`src/rtl/sync_bus_qualifier.sv`:
```
// sync_bus_qualifier
// Brings a multi-bit bus from an asynchronous source into the clk_i domain
// through a two-flop synchronizer. A new value is accepted only after it
// has been seen unchanged at the synchronizer output for STABLE_CYCLES
// consecutive samples. Accepted updates and rejected (unstable)
// transitions are counted with saturating counters.
//
// Parameters:
//   WIDTH         bus width in bits
//   STABLE_CYCLES identical synchronized samples needed to accept (2..255)
//   CNT_W         width of the update and glitch counters
//
// Ports:
//   clk_i        system clock
//   rst_i        synchronous reset, active-high
//   sig_i        asynchronous bus input
//   enable_i     qualification enable
//   clr_cnt_i    synchronous clear of both counters (wins over an increment)
//   data_o       last accepted value
//   valid_o      one-cycle pulse in the cycle data_o updates
//   busy_o       high while a candidate value is being qualified
//   upd_cnt_o    accepted updates, saturating
//   glitch_cnt_o rejected transitions, saturating
module sync_bus_qualifier #(
    parameter int WIDTH         = 32,
    parameter int STABLE_CYCLES = 4,
    parameter int CNT_W         = 16
) (
    input  logic             clk_i,
    input  logic             rst_i,
    input  logic [WIDTH-1:0] sig_i,
    input  logic             enable_i,
    input  logic             clr_cnt_i,
    output logic [WIDTH-1:0] data_o,
    output logic             valid_o,
    output logic             busy_o,
    output logic [CNT_W-1:0] upd_cnt_o,
    output logic [CNT_W-1:0] glitch_cnt_o
);

    typedef enum logic [0:0] {
        ST_IDLE  = 1'b0,
        ST_CHECK = 1'b1
    } state_t;

    // stab_cnt counts samples already matching the candidate, so the
    // commit fires when the sample that would make it STABLE_CYCLES arrives.
    localparam logic [7:0] STAB_LAST = 8'(STABLE_CYCLES - 1);

    (* ASYNC_REG = "TRUE" *) logic [WIDTH-1:0] s1_r;
    (* ASYNC_REG = "TRUE" *) logic [WIDTH-1:0] s_r;

    state_t           state_r;
    state_t           state_s;
    logic [WIDTH-1:0] cand_r;
    logic [WIDTH-1:0] cand_s;
    logic [7:0]       stab_cnt_r;
    logic [7:0]       stab_cnt_s;
    logic [WIDTH-1:0] data_r;
    logic             valid_r;
    logic             busy_r;
    logic [CNT_W-1:0] upd_cnt_r;
    logic [CNT_W-1:0] glitch_cnt_r;
    logic             commit_s;
    logic             glitch_s;

    // Saturating increment: holds at all-ones instead of wrapping.
    function automatic logic [CNT_W-1:0] sat_inc(input logic [CNT_W-1:0] v);
        logic [CNT_W-1:0] r;
        if (&v) begin
            r = v;
        end else begin
            r = v + {{(CNT_W-1){1'b0}}, 1'b1};
        end
        return r;
    endfunction

    // Two-flop synchronizer; keeps running regardless of enable_i.
    always_ff @(posedge clk_i) begin
        if (rst_i) begin
            s1_r <= {WIDTH{1'b0}};
            s_r  <= {WIDTH{1'b0}};
        end else begin
            s1_r <= sig_i;
            s_r  <= s1_r;
        end
    end

    // Next-state logic for the qualification FSM, priority ordered in CHECK.
    always_comb begin
        state_s    = state_r;
        cand_s     = cand_r;
        stab_cnt_s = stab_cnt_r;
        commit_s   = 1'b0;
        glitch_s   = 1'b0;
        case (state_r)
            ST_IDLE: begin
                if (enable_i && (s_r != data_r)) begin
                    state_s    = ST_CHECK;
                    cand_s     = s_r;
                    stab_cnt_s = 8'd1;
                end else begin
                    state_s = ST_IDLE;
                end
            end
            ST_CHECK: begin
                if (!enable_i) begin
                    state_s = ST_IDLE;
                end else if ((s_r == cand_r) && (stab_cnt_r == STAB_LAST)) begin
                    commit_s = 1'b1;
                    state_s  = ST_IDLE;
                end else if (s_r == cand_r) begin
                    stab_cnt_s = stab_cnt_r + 8'd1;
                end else if (s_r == data_r) begin
                    // Bus fell back to the value already accepted.
                    glitch_s = 1'b1;
                    state_s  = ST_IDLE;
                end else begin
                    // Bus moved on to yet another value: restart on it.
                    glitch_s   = 1'b1;
                    cand_s     = s_r;
                    stab_cnt_s = 8'd1;
                end
            end
            default: begin
                state_s = ST_IDLE;
            end
        endcase
    end

    // FSM state, candidate tracking and registered outputs.
    always_ff @(posedge clk_i) begin
        if (rst_i) begin
            state_r    <= ST_IDLE;
            cand_r     <= {WIDTH{1'b0}};
            stab_cnt_r <= 8'd0;
            data_r     <= {WIDTH{1'b0}};
            valid_r    <= 1'b0;
            busy_r     <= 1'b0;
        end else begin
            state_r    <= state_s;
            cand_r     <= cand_s;
            stab_cnt_r <= stab_cnt_s;
            valid_r    <= commit_s;
            busy_r     <= (state_s == ST_CHECK);
            if (commit_s) begin
                data_r <= cand_r;
            end else begin
                data_r <= data_r;
            end
        end
    end

    // Saturating event counters; a clear overrides a coincident increment.
    always_ff @(posedge clk_i) begin
        if (rst_i) begin
            upd_cnt_r    <= {CNT_W{1'b0}};
            glitch_cnt_r <= {CNT_W{1'b0}};
        end else if (clr_cnt_i) begin
            upd_cnt_r    <= {CNT_W{1'b0}};
            glitch_cnt_r <= {CNT_W{1'b0}};
        end else begin
            if (commit_s) begin
                upd_cnt_r <= sat_inc(upd_cnt_r);
            end else begin
                upd_cnt_r <= upd_cnt_r;
            end
            if (glitch_s) begin
                glitch_cnt_r <= sat_inc(glitch_cnt_r);
            end else begin
                glitch_cnt_r <= glitch_cnt_r;
            end
        end
    end

    assign data_o       = data_r;
    assign valid_o      = valid_r;
    assign busy_o       = busy_r;
    assign upd_cnt_o    = upd_cnt_r;
    assign glitch_cnt_o = glitch_cnt_r;

endmodule

```
`config.mk`:
```
export PLATFORM = asap7
export DESIGN_NAME = sync_bus_qualifier
export DESIGN_NICKNAME = d
export VERILOG_FILES = /design/src/rtl/sync_bus_qualifier.sv
export SDC_FILE = /design/constraint.sdc
export NUM_CORES = 1
export LEC_CHECK = 0
export ABC_AREA = 1
export BUFFER_PORTS_ARGS = -buffer_cell BUFx2_ASAP7_75t_R
export CAP_MARGIN = 20
export CORE_MARGIN = 2
export CORE_UTILIZATION = 42
export CORNER = BC
export DETAILED_ROUTE_END_ITERATION = 8
export PLACE_DENSITY_LB_ADDON = 0.15
export SLEW_MARGIN = 10
export SYNTH_ARGS = -nofsm -noshare
export SYNTH_HDL_FRONTEND = slang
export SYNTH_SLANG_ARGS = --single-unit
```
`constraint.sdc`:
```
# times in ps, capacitances in fF
create_clock -name clk_i -period 292 [get_ports clk_i]
set_input_delay 58.4 -clock clk_i [delete_from_list [all_inputs] [get_ports clk_i]]
set_output_delay 58.4 -clock clk_i [all_outputs]
set_load 3 [all_outputs]
```
==> impl_metrics.ini, run 1 <==
[outcome]
status = finished clean

[timing]
finalHoldViolCount = 0
finalSetupTns_ps = 0
grt_setup_unrepaired = false
fin_skew_ps = 4.30
finalCriticalPeriod_ps = 288
max-slew-margin-rel = 0.539
drv_slew = 0
post-route-period-util = 0.986
finalSetupViolCount = 0
max_freq_mhz = 3470
tightest_slew_ps = 147

[synth]
synth_top_cell_by_area = DFFHQNx1
avgSynthCellArea_um2 = 0.135
post-synth-top-area-fraction = 0.377
synth_seq_cells = 170
synth_fp_nets = 1010
synth_cells = 974
yosysWarnings = 1
netlist_area_um2 = 132
synth_area_leaders = DFFHQNx1, AOI21x1, NOR2x1
seq_area_frac_synth = 0.377
synthDistinctLibCells = 28

[route]
drt_first_pass_iters = 3
drt_iter0_drc = 104
wl_m2_um = 1010
dr_wl_m3_um = 1090
viasPerCell = 6.12
vias = 7584
drt-total-wl_um = 2300
wl_per_cell_um = 1.86
drtAntennaViolNets = 0
drc = 0
wl_m4_um = 134

[cells_and_area]
nFillCells = 1570
area_growth_pct = 13.4
drive_gt1_frac = 0.367
antenna_cells = 0
fin_cells = 1239
nets = 1134

[critical_path]
crit_chain = XOR2x2, NOR2x1, NAND2x1, NOR2x1, NAND2x2, NOR2x2, NAND2x2, NAND2x2, BUFx6f, AOI21x1, OA21x2
required_ps = 346
cp_max_fo = 43
arrival_ps = 343
cp_slowest_stage_delay_ps = 51
path_buf_inv = 1
cpMaxStageDelayCell = DFFHQNx1
cp_common_cell = NAND2x2
setup.worst_path.class = flop to flop
end_kind = flop
worstSetupStartpointType = flop
crit_family = simple AND/OR/NAND/NOR gates

[die]
dieHeight_um = 21.7
core_area_um2 = 304
start_util = 0.432
rows = 64
dieArea_um2 = 471
pin_count = 102
die_w_um = 21.7

[clock_tree]
clock_path_buffers = 2
path_clk_slew_ps = 15
htreeDepth = 4
tritoncts = done
clock-sinks = 170
cts_buffers = 17
root_buffer = BUFx4
clk_latency_ps = 64

[power_and_ir_drop]
powerDensity_mw_per_mm2 = 14200
irDropWorstVdd_mv = 6.08
leakagePower_uw = 0.0978

[global_routing]
use_m2 = 0.138
gr-max-usage-layer = M2
grt_use_m4 = 0.0215
first_global_vias = 7109
grt_start_max_net_pins = 60
grt_usage = 0.0602
grt_pass1_wl_um = 3670
global_route.usage.m3 = 0.117
grt_overflow = 0

[min_path]
worstHoldPathType = input pin to flop

[run]
cap_viol_max_count = 0

[placed_design]
io_buffers = 101
dp_cells = 1201
gp_congestion = 0.528
dp_hpwl_um = 1720
## placed cells by master (no fill, tap or decap), types with 3 or more instances in the layout
cell        n
DFFHQNx1  170
NOR2x1    127
INVx1     118
NAND2x1   110
BUFx2     106
AOI21x1    98
XOR2x2     68
XNOR2x2    61
AND2x2     45
OA21x2     39
AO21x1     37
BUFx3      27
NAND3x1    16
BUFx10     16
NAND2x2     9
OAI21x1     9
AND3x1      6
BUFx12      6
BUFx6f      6
NOR2x2      5
XOR2x1      4
AND2x4      4
OR4x1       4
INVx3       4
AND4x1      3
## registers in the layout, indices dropped and copies added (netlist names)
signal / count
cand_r: 32
data_o: 32
s1_r: 32
s_r: 32
glitch_cnt_o: 16
upd_cnt_o: 16
stab_cnt_r: 8
busy_o: 1
valid_o: 1
## cells by family (layout without fill, tap and decap cells)
logic type / Yosys count / in the layout / synth area share
compound gates: 183 / 183 / 0.150
flops: 170 / 170 / 0.377
buf+inv: 154 / 291 / 0.0656
xor+xnor: 133 / 133 / 0.163
simple gates: 334 / 334 / 0.245
## Yosys cell counts
library cell and count:
AO21x1 37, XOR2x2 68, BUFx6f 3, BUFx3 3
AND3x1 6, OAI21x1 9, AND2x4 4, DFFHQNx1 170
BUFx12f 3, NOR3x2 1, AND2x2 45, XOR2x1 4
INVx2 2, XNOR2x2 61, NOR2x1 127, AOI21x1 98
BUFx4f 1, AND4x1 4, INVx1 118, NAND2x1 110
BUFx2 24, NOR3x1 1, NAND3x2 2, OR4x1 4
NAND2x2 9, OA21x2 39, NOR2x2 5, NAND3x1 16
## path summary, 6_finish.rpt
kind                           startpoint  cells past startpoint                     end  slack, ps
setup / recovery  cand_r[25]$_SDFFE_PP0P_                     11  cand_r[8]$_SDFFE_PP0P_          4
hold reg to reg       s1_r[19]$_SDFF_PP0_                      1      s_r[19]$_SDFF_PP0_         31
setup reg to reg  cand_r[25]$_SDFFE_PP0P_                     11  cand_r[8]$_SDFFE_PP0P_          4
hold / removal                  sig_i[25]                      2     s1_r[25]$_SDFF_PP0_          5
## cell type report
class | count | area (um2) | area share
clock buffers | 27 | 5.88 | 0.0394
clock inverters | 5 | 0.394 | 0.00264
inverters | 120 | 5.28 | 0.0354
multi-input cells | 650 | 73.3 | 0.492
flip-flops and latches | 170 | 49.6 | 0.332
repair buffers | 139 | 11.0 | 0.0735
well taps | 128 | 3.73 | 0.0250
## report_power, final
part	leakage (uW)	internal [uW]	switching, uW
Sequential	0.0277	903	29.8
Clock	0.00594	577	346
Combinational	0.0642	136	126
Total	0.0978	1620	502
## stage by stage
stage | area, um2 | util | worst slack (ps) | power, uW | hold slack (ps)
2_1_floorplan | 132 | - | 34.9 | 1190 | 32.8
3_3_place_gp | 142 | 0.468 | 16.7 | 1220 | 32.9
3_5_place_dp | 142 | 0.468 | 17.0 | 1220 | 33.0
4_1_cts | 149 | 0.489 | 18.9 | 2130 | 1.02
5_1_grt | 149 | 0.490 | 1.98 | 2170 | 0.285
6_report | 149 | 0.490 | 3.97 | 2120 | 5.23
## what timing repair did
action / 4_1_cts / 5_1_grt
endpoints found under the hold margin: 0 / 6
resized for setup: 0 / 0
setup buffers: 0 / 0
hold buffers: 0 / 6
## routing by layer
| metal | part of all wire | vias up |
|---|---|---|
| M1 | - | 3242 |
| M2 | 0.44 | 4068 |
| M3 | 0.48 | 198 |
| M4 | 0.058 | 76 |
| M5 | 0.027 | 0 |
| M6 | 0 | 0 |
| M7 | 0 | - |
(Power assumes the default switching activity.)
==> inputs of run 2 (changes only) <==
--- a/config.mk
+++ b/config.mk
@@ -6,7 +6,7 @@
 export NUM_CORES = 1
 export LEC_CHECK = 0
 export ABC_AREA = 1
-export BUFFER_PORTS_ARGS = -buffer_cell BUFx2_ASAP7_75t_R
+export BUFFER_PORTS_ARGS = -buffer_cell BUFx3_ASAP7_75t_R
 export CAP_MARGIN = 20
 export CORE_MARGIN = 2
 export CORE_UTILIZATION = 42
==> run 2 against run 1 <==
Net effect:
- wire length shrank 0.65%
- utilization grew 0.34 points
- fmax grew 11%
- critical endpoint is now cand_r[16]$_SDFFE_PP0P_
- sequential share of layout area shrank 0.23 points
- clock skew grew 0.86 ps
- clock power shrank 2%
- global-route usage is essentially flat
- die area is the same
- critical path depth is the same
- highest routed layer unchanged
==> impl_metrics.ini, run 2 (synthesis results as in run 1) <==
[die]
dieHeight_um = 21.7
rows = 64
pin_count = 102
die_w_um = 21.7
start_util = 0.432
core_area_um2 = 304
dieArea_um2 = 471

[critical_path]
cp_max_fo = 44
crit_chain = XOR2x2, NOR2x1, NAND2x1, NOR2x1, NAND2x2, NOR2x2, NAND2x2, NAND2x2, BUFx6f, AOI21x1, OA21x2
worstSetupStartpointType = flop
cp_common_cell = NAND2x2
required_ps = 346
arrival_ps = 314
end_kind = flop
cpMaxStageDelayCell = DFFHQNx1
cp_slowest_stage_delay_ps = 53
r2r_slack_ps = 33
path_buf_inv = 1
crit_family = simple AND/OR/NAND/NOR gates
setup.worst_path.class = flop to flop

[timing]
finalHoldViolCount = 0
drv_slew = 0
grt_setup_unrepaired = false
max_freq_mhz = 3860
finalCriticalPeriod_ps = 259
finalSetupTns_ps = 0
finalSetupViolCount = 0
post-route-period-util = 0.888
fin_skew_ps = 5.16
tightest_slew_ps = 121
max-slew-margin-rel = 0.620

[placed_design]
gp_congestion = 0.529
dpl_cell_area_um2 = 142
dp_hpwl_um = 1710
io_buffers = 101

[cells_and_area]
multi_input_comb_area_um2 = 73.3
seq_area_um2 = 49.6
antenna_cells = 0
area_growth_pct = 14.2
final_area_um2 = 150
nFillCells = 1557
nets = 1129
mostFrequentLayoutCells = DFFHQNx1, NOR2x1, INVx1
drive_gt1_frac = 0.364
final_common_cell = DFFHQNx1

[global_routing]
grt_usage = 0.0603
grt_pass1_wl_um = 3670
grt_overflow = 0
grt_start_max_net_pins = 45
first_global_vias = 7054

[clock_tree]
root_buffer = BUFx4
clock-sinks = 170
path_clk_slew_ps = 16
tritoncts = done
cts_buffers = 17
clk_latency_ps = 65
post-cts-setup-buffers = 0
clock_path_buffers = 2
htreeDepth = 4

[route]
viasPerCell = 6.06
drt-total-wl_um = 2290
drtAntennaViolNets = 0
drc = 0
wl_m2_um = 1020
vias = 7475
dr_wl_m3_um = 1090
wl_m4_um = 117
drt_first_pass_iters = 3
wl_per_cell_um = 1.85
drt_iter0_drc = 79

[power_and_ir_drop]
irDropWorstVdd_mv = 4.16
leakagePower_uw = 0.0991
powerDensity_mw_per_mm2 = 14000

[run]
cap_viol_max_count = 0

[outcome]
status = finished clean

[min_path]
worstHoldPathType = input pin to flop
## run 2: what timing repair did
action                                  in CTS  in global routing
endpoints found under the setup margin       0                  0
hold buffers                                 0                 16
resized for setup                            0                  0
hold endpoints to repair                     0                 16
## run 2: layout make-up
cell class / instances / share of cell area
Inverter: 120 / 0.0351
Tap cell: 128 / 0.0249
Sequential cell: 170 / 0.330
Clock inverter: 10 / 0.0100
Multi-Input combinational cell: 650 / 0.488
Clock buffer: 22 / 0.0335
Timing Repair Buffer: 134 / 0.0781
## run 2: worst paths after layout
kind                      start                       to  depth (start not counted)
max          s_r[24]$_SDFF_PP0_  cand_r[16]$_SDFFE_PP0P_                         11
min                   sig_i[29]      s1_r[29]$_SDFF_PP0_                          2
max reg2reg  s_r[24]$_SDFF_PP0_  cand_r[16]$_SDFFE_PP0P_                         11
min reg2reg  s1_r[7]$_SDFF_PP0_        s_r[7]$_SDFF_PP0_                          1
## run 2: stage by stage
stage           util  hold WS [ps]  power (uW)  worst slack, ps  instances
6_report       0.494          4.32        2100             32.7       1234
5_1_grt        0.494         0.310        2150             21.2       1234
4_1_cts        0.490         0.644        2110             36.1       1218
3_5_place_dp   0.468          33.0        1220             31.8       1186
3_3_place_gp   0.468          32.9        1220             35.8       1186
2_1_floorplan      -          32.8        1190             34.9        974
## run 2: power by group
group	switching [uW]	total, uW	internal (uW)
clock	387	906	519
sequential	35.3	937	902
combinational	121	256	135
## run 2: layer usage
layer	track usage	part of all wire
M2	0.141	0.45
M3	0.116	0.48
M5	0.0175	0.027
M6	0	0
M4	0.0193	0.051
M7	0	0
